$ cat src/rtl/div_unit_if.sv
// Request/response bundle between the EX-stage pipeline (master) and the divide sequencer (slave).
interface div_unit_if;
    logic        START;
    logic [4:0]  ALU_OP;
    logic [31:0] DATA1;
    logic [31:0] DATA2;
    logic        FLUSH;
    logic        BUSY;
    logic        DONE;
    logic [31:0] RESULT;

    modport master (
        output START, ALU_OP, DATA1, DATA2, FLUSH,
        input  BUSY, DONE, RESULT
    );

    modport slave (
        input  START, ALU_OP, DATA1, DATA2, FLUSH,
        output BUSY, DONE, RESULT
    );
endinterface

$ cat src/rtl/div_unit.sv
// RV32M DIV/DIVU/REM/REMU sequencer: 32-step restoring division plus RISC-V sign and corner-case handling.
module div_unit (
    input  logic      CLK,
    input  logic      RESET,
    div_unit_if.slave bus
);
    localparam logic [4:0] OP_DIV  = 5'b10001;
    localparam logic [4:0] OP_DIVU = 5'b10101;
    localparam logic [4:0] OP_REM  = 5'b11001;
    localparam logic [4:0] OP_REMU = 5'b11101;

    typedef enum logic [1:0] {IDLE, CALC, FIX} state_t;

    function automatic logic [31:0] negate(input logic [31:0] v);
        return ~v + 32'd1;
    endfunction

    function automatic logic [31:0] magnitude(input logic signed [31:0] v);
        return v[31] ? negate($unsigned(v)) : $unsigned(v);
    endfunction

    state_t      state;
    state_t      state_next;
    logic [4:0]  count;
    logic        done;
    logic [31:0] result;

    logic [32:0] rem;
    logic [31:0] quo;
    logic [31:0] divisor;
    logic        neg_q;
    logic        neg_r;
    logic        rem_sel;

    logic        op_valid;
    logic        is_unsigned;
    logic        is_rem;
    logic        div_zero;
    logic        overflow;
    logic        special;
    logic        accept;
    logic [32:0] rem_shift;
    logic [32:0] rem_sub;
    logic        rem_ge;
    logic [31:0] fix_value;

    always_comb begin
        op_valid    = (bus.ALU_OP == OP_DIV) || (bus.ALU_OP == OP_DIVU) ||
                      (bus.ALU_OP == OP_REM) || (bus.ALU_OP == OP_REMU);
        is_unsigned = bus.ALU_OP[2];
        is_rem      = bus.ALU_OP[3];
        div_zero    = (bus.DATA2 == 32'd0);
        overflow    = !is_unsigned && (bus.DATA1 == 32'h8000_0000) && (bus.DATA2 == 32'hFFFF_FFFF);
        special     = div_zero || overflow;
        accept      = (state == IDLE) && bus.START && op_valid && !bus.FLUSH;
    end

    // Next-state logic; RESET is applied in the state register
    always_comb begin
        state_next = state;
        if (bus.FLUSH) begin
            state_next = IDLE;
        end else begin
            case (state)
                IDLE:    if (accept) state_next = special ? FIX : CALC;
                CALC:    if (count == 5'd31) state_next = FIX;
                FIX:     state_next = IDLE;
                default: state_next = IDLE;
            endcase
        end
    end

    // Output decode: BUSY comes from the state register only
    always_comb begin
        bus.BUSY   = (state != IDLE);
        bus.DONE   = done;
        bus.RESULT = result;
    end

    always_ff @(posedge CLK) begin
        if (RESET) begin
            state  <= IDLE;
            count  <= 5'd0;
            done   <= 1'b0;
            result <= 32'd0;
        end else begin
            state <= state_next;
            done  <= (state == FIX) && !bus.FLUSH;
            if ((state == FIX) && !bus.FLUSH)
                result <= fix_value;
            if (state != CALC || bus.FLUSH)
                count <= 5'd0;
            else
                count <= count + 5'd1;
        end
    end

    // One restoring step: shift in the next dividend bit, subtract when it fits
    always_comb begin
        rem_shift = {rem[31:0], quo[31]};
        rem_sub   = rem_shift - {1'b0, divisor};
        rem_ge    = (rem_shift >= {1'b0, divisor});
        if (rem_sel)
            fix_value = neg_r ? negate(rem[31:0]) : rem[31:0];
        else
            fix_value = neg_q ? negate(quo) : quo;
    end

    // Operand datapath carries no reset; it is always reloaded on acceptance
    always_ff @(posedge CLK) begin
        if (accept) begin
            rem_sel <= is_rem;
            divisor <= is_unsigned ? bus.DATA2 : magnitude($signed(bus.DATA2));
            if (special) begin
                neg_q <= 1'b0;
                neg_r <= 1'b0;
                quo   <= div_zero ? 32'hFFFF_FFFF : 32'h8000_0000;
                rem   <= div_zero ? {1'b0, bus.DATA1} : 33'd0;
            end else begin
                neg_q <= !is_unsigned && !is_rem && (bus.DATA1[31] ^ bus.DATA2[31]);
                neg_r <= !is_unsigned && is_rem && bus.DATA1[31];
                quo   <= is_unsigned ? bus.DATA1 : magnitude($signed(bus.DATA1));
                rem   <= 33'd0;
            end
        end else if (state == CALC) begin
            rem <= rem_ge ? rem_sub : rem_shift;
            quo <= {quo[30:0], rem_ge};
        end
    end
endmodule

$ cat src/flat_wrapper.sv
// flat-port wrapper written by rule: the top's interface ports become plain ports
module div_unit_flat 
  (CLK, RESET, bus_START, bus_ALU_OP, bus_DATA1, bus_DATA2, bus_FLUSH, bus_BUSY, bus_DONE, bus_RESULT);
  div_unit_if bus_i ();
  input  logic CLK;
  input  logic RESET;
  input wire logic [$bits(bus_i.START)-1:0] bus_START;
  input wire logic [$bits(bus_i.ALU_OP)-1:0] bus_ALU_OP;
  input wire logic [$bits(bus_i.DATA1)-1:0] bus_DATA1;
  input wire logic [$bits(bus_i.DATA2)-1:0] bus_DATA2;
  input wire logic [$bits(bus_i.FLUSH)-1:0] bus_FLUSH;
  output wire logic [$bits(bus_i.BUSY)-1:0] bus_BUSY;
  output wire logic [$bits(bus_i.DONE)-1:0] bus_DONE;
  output wire logic [$bits(bus_i.RESULT)-1:0] bus_RESULT;
  assign bus_i.START = bus_START;
  assign bus_i.ALU_OP = bus_ALU_OP;
  assign bus_i.DATA1 = bus_DATA1;
  assign bus_i.DATA2 = bus_DATA2;
  assign bus_i.FLUSH = bus_FLUSH;
  assign bus_BUSY = bus_i.BUSY;
  assign bus_DONE = bus_i.DONE;
  assign bus_RESULT = bus_i.RESULT;
  div_unit u_core (.CLK(CLK), .RESET(RESET), .bus(bus_i));
endmodule
$ cat config.mk
export PLATFORM = ihp-sg13g2
export DESIGN_NAME = div_unit_flat
export DESIGN_NICKNAME = d
export VERILOG_FILES = /design/src/rtl/div_unit_if.sv /design/src/rtl/div_unit.sv /design/src/flat_wrapper.sv
export SDC_FILE = /design/constraint.sdc
export NUM_CORES = 1
export LEC_CHECK = 0
export BUFFER_PORTS_ARGS = -buffer_cell sg13g2_buf_2
export CORE_UTILIZATION = 55
export DETAILED_ROUTE_END_ITERATION = 10
export PLACE_DENSITY = 0.75
export SYNTH_ARGS = -nofsm -noshare
export SYNTH_HDL_FRONTEND = slang
export SYNTH_SLANG_ARGS = --single-unit
$ cat constraint.sdc
create_clock -name CLK -period 2.7 [get_ports CLK]
set_input_delay 0.27 -clock CLK [delete_from_list [all_inputs] [get_ports CLK]]
set_output_delay 0.27 -clock CLK [all_outputs]
set_load 0.005 [all_outputs]
==> summary.md, run 1 <==
| Metric | Value |
|---|---|
| Worst slack after detailed placement | `between 0.1 and 0.15 ns` |
| Count of nets left with antenna violations after detail routing | `0` |
| Antenna cells | `0` |
| Number of hold buffers added after cts | `0` |
| Via count of the first global-routing pass | `10400` |
| Gate count after technology mapping | `1511` |
| Crit Reg-Reg Startpoint | `u_core.divisor[0]` |
| Number of max-fanout violations in the final report | `1` |
| Area growth, synth to finish | `16.0%` |
| Terminus of the critical flop-to-flop path | `u_core.rem[27]` |
| Initial antenna violation count | `0` |
| Aggregate negative setup slack | `0 ns` |
| Routability cong. | `0.513` |
| Remaining design rule violation count | `0` |
| Most frequent standard cell in the layout excluding fill and tap cells | `sg13g2_o21ai_1` |
| Skew-Pair Late Insertion Delay | `roughly 0.37 ns` |
| Final cell count without fillers | `about 1800` |
| Slack of the critical path | `just over 0.3 ns` |
| Die height | `226 um` |
| Sinks on the clock net | `139` |
| Number of buffers and inverters on the critical path | `1` |
| Endpoints failing hold | `0` |
| Global route total overflow | `0` |
| Placed cells | `approximately 1700` |
| Minimum setup slack among reg-to-reg paths | `~0.30 ns` |
| Fin crit period | `2.40 ns` |
| Clock tree from TritonCTS | `built` |
| Pwr dens | `about 400 mW/mm2` |
| Period utilisation layout | `slightly below 90%` |
| Sequential share of the synthesized area | `around a third` |
| Critical-path top delay cell | `sg13g2_o21ai_1` |
| Final HPWL from detailed placement | `33800 um` |
| Most frequent cells in the layout | `sg13g2_o21ai_1 (229), sg13g2_nand2_1 (142), sg13g2_dfrbpq_1 (139), sg13g2_tiehi (139), sg13g2_nor2_1 (123)` |
| Depth of the most critical reg-to-reg path | `13` |
| Clock slew seen by the registers of the worst setup and hold paths | `about 0.030 ns` |
| Global-route total usage across every layer | `between 10% and 20%` |
| Effective utilization at floorplan | `a little under three fifths` |
| Average wire length per cell after detail routing | `between 20 and 25 um` |
| Required time worst endpoint | `2.94 ns` |
| H-tree Lvls | `5` |
| Achievable clock frequency | `~420 MHz` |
| Tightest Pin Transition | `0.504 ns` |
| Amount of wire on Metal4 after detailed routing | `around 2000 um` |
| Capturing element type of the critical path | `flip-flop` |
| 1st-pass router iterations | `5` |
| Leakage | `between 900 and 1000 nW` |
| Core area | `0.0360 mm2` |
| Pins over their slew limit | `0` |
| Hold path endpoint | `u_core.rem[31]` |
| First-pass GRT wire length | `64900 um` |
| Overall die area | `0.0511 mm2` |
| Relative slew margins | `between 70% and 80%` |
| Failing checks | `fanout limit` |
| Starting DRT DRC Count | `between 500 and 600` |
| Netlist area before placement | `0.0201 mm2` |
| Number of warning messages in the yosys log | `1` |
| Die extent in x | `226 um` |
| Crit Path Class | `reg -> reg` |
| Site Rows | `50` |
| Crit path arrival time | `between 2 and 3 ns` |
| Total number of vias | `around 11000` |
| Kind of launch point of the worst setup path | `flip-flop` |
| Num ports | `roughly 110` |
| Clk buf depth | `3` |
| Number of maximum-capacitance constraint violations | `0` |
| Routed Metal3 length | `roughly 19000 um` |
| Largest delay contributor family on the critical path | `simple AND/OR/NAND/NOR gates` |
| Largest net degree at the start of global routing | `17` |
| Final layout net count | `between 1500 and 2000` |
| Wirelength, routed | `41300 um` |
| Cells along the critical path | `nor2b_2, a221oi_1, o21ai_1, a21o_1, nor2_1, nor4_2, a221oi_1, nor4_2, nor3_2, buf_1, nor2_2, or4_1, nand3_1` |
| Post-synth cell types | `37` |
| Total clock buffers created by CTS | `49` |
| Max stage delay on crit path | `0.27 ns` |
| Port Buffer Count | `106` |
| Avg Synthesized Cell Area | `13.3 um2` |
| Clock root buffer | `sg13g2_buf_8` |
| Status | `finished, violations left` |
| Setup repair after global routing missed its margin | `no` |
| Worst hold-check path type | `in -> reg` |
| Cells resized by post-CTS repair | `0` |
| Register bit count reported by yosys | `~140` |
| Final number of setup-violating endpoints | `0` |
| Tap cell count | `0` |
| Metal2 routed wirelength after detailed routing | `20700 um` |
| IR drop worst, VDD | `approximately 8.9 mV` |
| Crit Path Max Fanout | `7` |
| Number of cells on the worst hold path | `3` |
| Vias per cell | `5.95` |
| Layout cell share with drive strength beyond 1 | `~10%` |
| Worst clock skew | `a little under 0.007 ns` |
| Number of buffers inserted by post-CTS setup repair | `0` |
| Startpoint of the worst hold path | `bus_DATA1[31]` |
[per-stage QoR]
step,area (um2),hold WS (ns),power (mW),util (%)
2_1_floorplan,21100,0.272,6.08,-
3_3_place_gp,21700,0.285,6.58,60.3
4_1_cts,23300,0.0753,9.21,64.6
3_5_place_dp,21700,0.286,6.67,60.3
6_report,23300,0.100,9.22,64.6
5_1_grt,23300,0.0687,9.71,64.6
[worst min-delay path: stages]
cell and delay (ns):
sg13g2_buf_2 0.08, sg13g2_nand2_1 0.04, sg13g2_o21ai_1 0.04
[sequential cells by signal, summed over array words and instances (netlist names), 2 cells and up]
signal	flops
u_core.quo	32
u_core.divisor	32
u_core.rem	32
u_core.count	5
u_core.state	2
u_core.bus.RESULT	32
[routing by layer]
| metal | vias to the layer above | part of all wire (%) | global-route usage (%) |
|---|---|---|---|
| Metal5 | - | 0.031 | 0 |
| Metal3 | 298 | 45 | 17.2 |
| Metal1 | 5630 | - | - |
| Metal2 | 4715 | 50 | 25.9 |
| Metal4 | 2 | 4.7 | 0.386 |
[power by group]
group | switching (mW) | internal [mW]
logic | 1.70 | 1.28
clock network | 0.742 | 1.77
registers | 0.398 | 3.32
[cell type report]
| cell class | instances | area [um2] |
|---|---|---|
| sequential | 139 | 6810 |
| timing repair buffer | 215 | 1800 |
| clock buffer | 49 | 1500 |
| multi-input combinational | 1167 | 11700 |
| inverter | 68 | 370 |
| fill | 1900 | 12700 |
| tie | 139 | 1010 |
| clock inverter | 11 | 59.9 |
[synth_stat cells (all sizes together)]
library cell	count	area, um2
and4	7	102
xor2	61	885
and2	25	227
nand2	143	1040
or3	12	152
or4	8	116
xnor2	117	1700
or2	27	245
a21oi	116	1060
nor3	49	481
o21ai	229	2080
nor2	125	914
nor4	24	337
buf	136	1150
mux2	4	72.6
nand4	27	294
nand2b	46	423
nand3b	18	229
tiehi	1	7.26
nand3	19	172
dfrbpq	139	6810
a221oi	13	189
and3	5	63.5
a22oi	40	434
inv	68	370
a21o	7	88.9
nor2b	45	415
[worst max-delay path by stage]
| stage | startpoint | endpoint | slack (ns) | depth (start not counted) |
|---|---|---|---|---|
| after floorplan | bus_DATA2[0] | u_core.rem[18] | 0.60 | 15 |
| after global placement | bus_DATA2[0] | u_core.quo[10] | 0.20 | 14 |
| after detailed placement | bus_DATA2[0] | u_core.quo[3] | 0.15 | 14 |
| after CTS | u_core.divisor[0] | u_core.rem[28] | 0.29 | 12 |
| after global routing | u_core.divisor[0] | u_core.rem[15] | 0.03 | 13 |
| final | u_core.divisor[0] | u_core.rem[27] | 0.30 | 13 |
[logic make-up after synthesis]
kind of cell,synth area share (%)
AO/OA/AOI/OAI,19.2
multiplexers,0.362
flip-flops,33.9
AND/OR/NAND/NOR,26.0
buffers and inverters,7.60
XOR/XNOR,12.9
other,0.0362
(Power assumes the default switching activity.)
==> run 2, diff against run 1 <==
--- a/config.mk
+++ b/config.mk
@@ -6,9 +6,9 @@
 export NUM_CORES = 1
 export LEC_CHECK = 0
 export BUFFER_PORTS_ARGS = -buffer_cell sg13g2_buf_2
-export CORE_UTILIZATION = 55
+export CORE_UTILIZATION = 62
 export DETAILED_ROUTE_END_ITERATION = 10
-export PLACE_DENSITY = 0.75
+export PLACE_DENSITY = 0.84
 export SYNTH_ARGS = -nofsm -noshare
 export SYNTH_HDL_FRONTEND = slang
 export SYNTH_SLANG_ARGS = --single-unit
==> run 2 against run 1 <==
The run still ends with fanout limit unresolved. Critical endpoint is now u_core.rem[5]. Critical path depth unchanged. Register-to-register slack worse by 0.06 ns. Largest cell class unchanged. Worst setup slack got worse by 0.065 ns. Cell area decreased by 0.17%. Maximum frequency shrank 2.6%. Total power rose by 0.59%. Global-route usage grew 1.3 points. Sequential share of layout area grew 0.050 points. Utilization grew 8.2 points. Sequential power hardly changed.
==> summary.md, run 2 (synthesized netlist as in run 1, its figures left out) <==
| Metric | Value |
|---|---|
| Final layout net count | `1851 (-0.054%)` |
| Top layer used by detailed routing | `Metal5` |
| Fin crit period | `2.46 ns (+0.0649 ns)` |
| Cells along the critical path | `nor2b_2, a221oi_1, o21ai_1, a21o_1, nor2_1, nor4_2, a221oi_1, nor4_2, nor3_2, buf_1, o21ai_1, xor2_1, o21ai_1` |
| Final HPWL from detailed placement | `33200 um (-1.8%)` |
| Most frequent cells in the layout | `sg13g2_o21ai_1 (229), sg13g2_nand2_1 (142), sg13g2_dfrbpq_1 (139), sg13g2_tiehi (139), sg13g2_nor2_1 (123)` |
| Pins over their slew limit | `0 (unchanged)` |
| Sw Pwr | `2.90 mW (+1.9%)` |
| Wirelength, routed | `41600 um (+0.62%)` |
| Crit Path Max Fanout | `8 (+1)` |
| Total power | `9.27 mW (+0.59%)` |
| Amount of wire on Metal4 after detailed routing | `2430 um (+24%)` |
| Global-route total usage across every layer | `11.9% (+1.3 points)` |
| Routability cong. | `0.520 (+1.3%)` |
| Via count of the first global-routing pass | `10400 (-0.33%)` |
| Number of maximum-capacitance constraint violations | `0 (unchanged)` |
| Vias per cell | `6.11 (+2.6%)` |
| Overall die area | `0.0462 mm2 (-9.6%)` |
| Starting DRT DRC Count | `619 (+19%)` |
| Relative slew margins | `81.3% (+1.4 points)` |
| Depth of the most critical reg-to-reg path | `13 (unchanged)` |
| Largest delay contributor family on the critical path | `compound AO/OA/AOI/OAI gates` |
| IR drop worst, VDD | `9.15 mV (+3.0%)` |
| Cell-internal power | `6.37 mW (about the same)` |
| First-pass GRT wire length | `65000 um (+0.20%)` |
| Leakage | `675 nW (-27%)` |
| CP startpoint | `u_core.divisor[0]` |
| Number of buffers inserted by post-CTS setup repair | `0 (unchanged)` |
| Port Buffer Count | `106 (unchanged)` |
| Startpoint of the worst hold path | `bus_ALU_OP[3]` |
| Area growth, synth to finish | `15.8%` |
| Kind of launch point of the worst setup path | `flip-flop` |
| Average wire length per cell after detail routing | `23.3 um (+0.68%)` |
| 1st-pass router iterations | `4 (-1)` |
| Die extent in x | `215 um (-4.9%)` |
| Most frequent standard cell in the layout excluding fill and tap cells | `sg13g2_o21ai_1` |
| H-tree Lvls | `5 (unchanged)` |
| Final design area excluding fillers | `0.0232 mm2 (-0.17%)` |
| Max stage delay on crit path | `0.26 ns (about the same)` |
| Site Rows | `47 (-6.0%)` |
| Aggregate negative setup slack | `0 ns (unchanged)` |
| Final cell count without fillers | `1787 (-0.056%)` |
| Cells resized by post-CTS repair | `0 (unchanged)` |
| Number of max-fanout violations in the final report | `1 (unchanged)` |
| Layout cell share with drive strength beyond 1 | `10.1% (+0.062 points)` |
| Switching share of power | `31.3% (+0.41 points)` |
| Clk network pwr share | `27.3% (about the same)` |
| Worst hold-check path type | `in -> reg` |
| Skew-Pair Late Insertion Delay | `0.38 ns (about the same)` |
| Post-place instance area | `0.0217 mm2 (-0.25%)` |
| Sinks on the clock net | `139 (unchanged)` |
| Endpoints failing hold | `0 (unchanged)` |
| Failing checks | `fanout limit` |
| Clock tree from TritonCTS | `built` |
| Clock root buffer | `sg13g2_buf_8` |
| Tap cell count | `0 (unchanged)` |
| Num ports | `107 (unchanged)` |
| Number of cells on the worst hold path | `3 (unchanged)` |
| Global route total overflow | `0 (unchanged)` |
| Count of nets left with antenna violations after detail routing | `0 (unchanged)` |
| Routed Metal3 length | `18400 um (-1.6%)` |
| FILL cells | `1532 (-19%)` |
| Comb pwr share | `32.3% (about the same)` |
| Achievable clock frequency | `406 MHz (-2.6%)` |
| Setup repair after global routing missed its margin | `no` |
| Initial antenna violation count | `0 (unchanged)` |
| Antenna cells | `0 (unchanged)` |
| Core area | `0.0319 mm2 (-11%)` |
| Required time worst endpoint | `2.94 ns (about the same)` |
| Remaining design rule violation count | `0 (unchanged)` |
| Number of hold buffers added after cts | `0 (unchanged)` |
| Crit path arrival time | `2.70 ns (+0.06 ns)` |
| Critical-path top delay cell | `sg13g2_o21ai_1` |
| Final number of setup-violating endpoints | `0 (unchanged)` |
| Total clock buffers created by CTS | `49 (unchanged)` |
| Tightest Pin Transition | `0.468 ns (-0.0363 ns)` |
| Total number of vias | `10900 (+2.5%)` |
| Placed cells | `1725 (-0.17%)` |
| Cell occurring most often along the worst timing path | `sg13g2_o21ai_1` |
| Number of buffers and inverters on the critical path | `1 (unchanged)` |
| Die height | `215 um (-4.9%)` |
| Period utilisation layout | `91.1% (+2.4 points)` |
| Status | `finished, violations left` |
| Register share of total power | `40.4% (about the same)` |
| Clock slew seen by the registers of the worst setup and hold paths | `0.03 ns (about the same)` |
| Largest net degree at the start of global routing | `17 (unchanged)` |
| Worst clock skew | `0.0236 ns (+0.0167 ns)` |
| Capturing element type of the critical path | `flip-flop` |
| Effective utilization at floorplan | `62.9% (+7.2 points)` |
| Metal2 routed wirelength after detailed routing | `20700 um (+0.21%)` |
| Clk buf depth | `3 (unchanged)` |
| Logic depth of the worst path, buffers included | `13 (unchanged)` |
| Crit Reg-Reg Startpoint | `u_core.divisor[0]` |
| Pwr dens | `399 mW/mm2 (+0.76%)` |
| Crit Path Class | `reg -> reg` |
-- run 2: layout make-up --
class | instances | area (um2) | area share (%)
multi-input cells | 1167 | 11700 | 50.5
clock inverters | 11 | 59.9 | 0.258
flip-flops and latches | 139 | 6810 | 29.3
clock buffers | 49 | 1500 | 6.47
inverters | 68 | 370 | 1.59
repair buffers | 214 | 1760 | 7.56
tie cells | 139 | 1010 | 4.34
-- run 2: worst paths after layout --
check,end,slack [ns]
min reg2reg,u_core.bus.RESULT[11],0.29
max reg2reg,u_core.rem[5],0.24
min,u_core.neg_r,0.09
max,u_core.rem[5],0.24
-- run 2: power by group through the flow --
| stage | logic, mW | registers (mW) | clock network (mW) |
|---|---|---|---|
| 5_1_grt | 3.31 | 3.79 | 2.64 |
| 4_1_cts | 2.94 | 3.73 | 2.53 |
| 3_5_place_dp | 2.91 | 3.75 | 0 |
| 6_report | 3.00 | 3.74 | 2.53 |
| 2_1_floorplan | 2.61 | 3.47 | 0 |
| 3_3_place_gp | 2.82 | 3.73 | 0 |
-- run 2: tightest hold or removal path, stage by stage --
cell            delay, ns
sg13g2_buf_2         0.08
sg13g2_nand4_1       0.04
sg13g2_o21ai_1       0.04
-- run 2: per-layer routing --
metal | vias up | GRT usage (%)
Metal3 | 416 | 18.8
Metal4 | 6 | 0.554
Metal2 | 4869 | 29.3
Metal5 | - | 0
Metal1 | 5625 | -
-- run 2: stage by stage --
stage	setup WS, ns	utilization, %	hold WS, ns
after CTS	0.257	72.8	0.0806
after global placement	0.246	67.9	0.282
after detailed placement	0.188	67.9	0.286
after global routing	0.0208	72.8	0.0246
final	0.239	72.8	0.0857
after floorplan	0.603	-	0.272
==> run 3, diff against run 2 <==
==> constraint.sdc (replaced) <==
create_clock -name CLK -period 2.47 [get_ports CLK]
set_input_delay 0.247 -clock CLK [delete_from_list [all_inputs] [get_ports CLK]]
set_output_delay 0.247 -clock CLK [all_outputs]
set_load 0.005 [all_outputs]
==> run 3 against run 2 <==
Combinational power is 14% higher. Total power is 10% higher. Via count is 0.85% higher. Sequential cell count stayed put. Highest routed layer unchanged. The flow still finishes with violations (fanout limit). Die area stayed put. Clock power is 8.3% higher. Largest cell class unchanged. Routed wire length is 2.2% higher.
==> summary.md, run 3 (synthesized netlist as in run 1, its figures left out) <==
| Metric | Value |
|---|---|
| Startpoint of the worst hold path | `bus_DATA1[31]` |
| Tap cell count | `0 (unchanged)` |
| Remaining design rule violation count | `0 (unchanged)` |
| Kind of launch point of the worst setup path | `flip-flop` |
| Slack of the critical path | `0.118 ns (-0.121 ns)` |
| Die extent in x | `215 um (unchanged)` |
| Critical-path top delay cell | `sg13g2_dfrbpq_1` |
| Clk network pwr share | `26.8% (-0.5 points)` |
| Layout cell share with drive strength beyond 1 | `10.4% (+0.27 points)` |
| 1st-pass router iterations | `6 (+2)` |
| Number of max-fanout violations in the final report | `1 (unchanged)` |
| Via count of the first global-routing pass | `10500 (+0.50%)` |
| Leakage | `672 nW (-0.48%)` |
| Failing checks | `fanout limit` |
| Core area | `0.0319 mm2 (unchanged)` |
| Effective utilization at floorplan | `62.9% (unchanged)` |
| Num ports | `107 (unchanged)` |
| Cell occurring most often along the worst timing path | `sg13g2_a221oi_1` |
| Starting DRT DRC Count | `654 (+5.7%)` |
| Pins over their slew limit | `0 (unchanged)` |
| IR drop worst, VDD | `10.1 mV (+11%)` |
| Crit Path Class | `reg -> reg` |
| Metal2 track demand over resource in global routing | `30.4% (+1.1 points)` |
| Register share of total power | `39.7% (-0.7 points)` |
| Final design area excluding fillers | `0.0235 mm2 (+1.3%)` |
| Switching share of power | `31.3% (about the same)` |
| Hold path endpoint | `u_core.rem[31]` |
| Metal4 track utilization from global routing | `0.563% (+0.0095 points)` |
| Sinks on the clock net | `139 (unchanged)` |
| Antenna cells | `0 (unchanged)` |
| Worst slack after detailed placement | `-0.0176 ns (-0.205 ns)` |
| Most frequent cells in the layout | `sg13g2_o21ai_1 (229), sg13g2_nand2_1 (142), sg13g2_dfrbpq_1 (139), sg13g2_tiehi (139), sg13g2_buf_1 (126)` |
| Largest net degree at the start of global routing | `17 (unchanged)` |
| Period utilisation layout | `95.2% (+4.1 points)` |
| Number of buffers and inverters on the critical path | `1 (unchanged)` |
| Endpoints failing hold | `0 (unchanged)` |
| Average wire length per cell after detail routing | `23.4 um (+0.42%)` |
| Crit path arrival time | `2.56 ns (-0.14 ns)` |
| Clock root buffer | `sg13g2_buf_8` |
| Largest delay contributor family on the critical path | `compound AO/OA/AOI/OAI gates` |
| Pwr dens | `435 mW/mm2 (+9.0%)` |
| Worst hold slack across all endpoints | `0.0803 ns (-0.00536 ns)` |
| Initial antenna violation count | `0 (unchanged)` |
| Crit Path Max Fanout | `7 (-1)` |
| Vias per cell | `6.06 (-0.87%)` |
| Area growth, synth to finish | `17.3%` |
| Number of hold buffers added after cts | `0 (unchanged)` |
| Number of cells on the worst hold path | `3 (unchanged)` |
| Routability cong. | `0.516 (-0.73%)` |
| Final layout net count | `1882 (+1.7%)` |
| Most frequent standard cell in the layout excluding fill and tap cells | `sg13g2_o21ai_1` |
| Fin crit period | `2.35 ns (-0.109 ns)` |
| Placed cells | `1742 (+0.99%)` |
| Cell-internal power | `7.04 mW (+10%)` |
| Final HPWL from detailed placement | `33800 um (+1.7%)` |
| Total number of vias | `11000 (+0.85%)` |
| Comb pwr share | `33.5% (+1.2 points)` |
| GR Layer Usage Metal3 | `18.4% (-0.34 points)` |
| Depth of the most critical reg-to-reg path | `13 (unchanged)` |
| Capturing element type of the critical path | `flip-flop` |
| Overall die area | `0.0462 mm2 (unchanged)` |
| Crit Reg-Reg Startpoint | `u_core.divisor[0]` |
| Count of nets left with antenna violations after detail routing | `0 (unchanged)` |
| Post-place instance area | `0.0218 mm2 (+0.80%)` |
| First-pass GRT wire length | `66100 um (+1.6%)` |
| Die height | `215 um (unchanged)` |
| Global route total overflow | `0 (unchanged)` |
| Total clock buffers created by CTS | `49 (unchanged)` |
| Port Buffer Count | `106 (unchanged)` |
| Final cell count without fillers | `1818 (+1.7%)` |
| Sw Pwr | `3.20 mW (+10%)` |
| Wirelength, routed | `42500 um (+2.2%)` |
| Required time worst endpoint | `2.68 ns (-0.26 ns)` |
| Clock tree from TritonCTS | `built` |
| Minimum setup slack among reg-to-reg paths | `0.12 ns (-0.12 ns)` |
| Site Rows | `47 (unchanged)` |
| Most congested layer reported by global routing | `Metal2` |
| Status | `finished, violations left` |
| Tightest Pin Transition | `0.491 ns (+0.0226 ns)` |
| Clock slew seen by the registers of the worst setup and hold paths | `0.03 ns (about the same)` |
| Worst hold-check path type | `in -> reg` |
| Cells along the critical path | `nand3b_1, nand3_1, o21ai_1, a221oi_1, a21oi_1, nor4_2, a221oi_1, nor4_2, nor3_2, buf_1, o21ai_1, xor2_1, a221oi_1` |
| Global-route total usage across every layer | `12.0% (+0.14 points)` |
| Max stage delay on crit path | `0.24 ns (-0.02 ns)` |
| Terminus of the critical flop-to-flop path | `u_core.rem[17]` |
| Achievable clock frequency | `425 MHz (+4.6%)` |
| Relative slew margins | `80.4% (-0.90 points)` |
| Worst clock skew | `0.00838 ns (-0.0152 ns)` |
| Number of maximum-capacitance constraint violations | `0 (unchanged)` |
| Final number of setup-violating endpoints | `0 (unchanged)` |
| Skew-Pair Late Insertion Delay | `0.37 ns (about the same)` |
| Clk buf depth | `3 (unchanged)` |
| H-tree Lvls | `5 (unchanged)` |
run 3: area by class of cell:
cell class / count / area, um2
multi-input combinational: 1167 / 11700
fill: 1460 / 8360
sequential: 139 / 6810
timing repair buffer: 245 / 2040
clock buffer: 49 / 1500
tie: 139 / 1010
inverter: 68 / 370
clock inverter: 11 / 59.9
run 3: stage by stage:
step	utilization (%)	total power [mW]	TNS, ns
after floorplan	-	6.64	0
after global placement	68.4	7.20	0
after detailed placement	68.4	7.32	-0.0222
after CTS	73.3	10.1	0
after global routing	73.8	10.8	-0.0202
final	73.8	10.2	0
run 3: routing by layer:
metal	share of wire [%]	wire, um
Metal5	0.031	13
Metal3	42	18000
Metal4	6.1	2600
Metal2	51	21800
run 3: worst max path at each step:
stage | depth (start not counted) | slack [ns] | end | startpoint
finish | 13 | 0.12 | u_core.rem[17] | u_core.divisor[0]
global placement | 14 | 0.12 | u_core.quo[4] | bus_DATA2[1]
global route | 13 | -0.02 | u_core.rem[17] | u_core.divisor[1]
CTS | 13 | 0.13 | u_core.rem[17] | u_core.divisor[0]
detailed placement | 14 | -0.02 | u_core.quo[1] | bus_DATA2[1]
floorplan | 15 | 0.40 | u_core.rem[18] | bus_DATA2[0]
run 3: power groups by stage:
stage / combinational (mW) / clock, mW / sequential [mW]
2_1_floorplan: 2.85 / 0 / 3.79
3_3_place_gp: 3.14 / 0 / 4.06
3_5_place_dp: 3.25 / 0 / 4.08
4_1_cts: 3.30 / 2.75 / 4.06
5_1_grt: 3.77 / 2.86 / 4.12
6_report: 3.43 / 2.74 / 4.07
run 3: repair_timing:
action / CTS / global route
endpoints found under the hold margin: 0 / 0
gates resized for setup: 0 / 1
setup buffers: 0 / 16
endpoints found under the setup margin: 0 / 23
run 3: worst reg2reg max path, delay by kind of cell, from the launching register on:
kind,cells,stage delay [ns]
and+or+nand+nor,5,0.82
buffers and inverters,1,0.11
xor gates and xnor gates,1,0.11
AOI/OAI and AO/OA,6,0.91
DFF,1,0.24
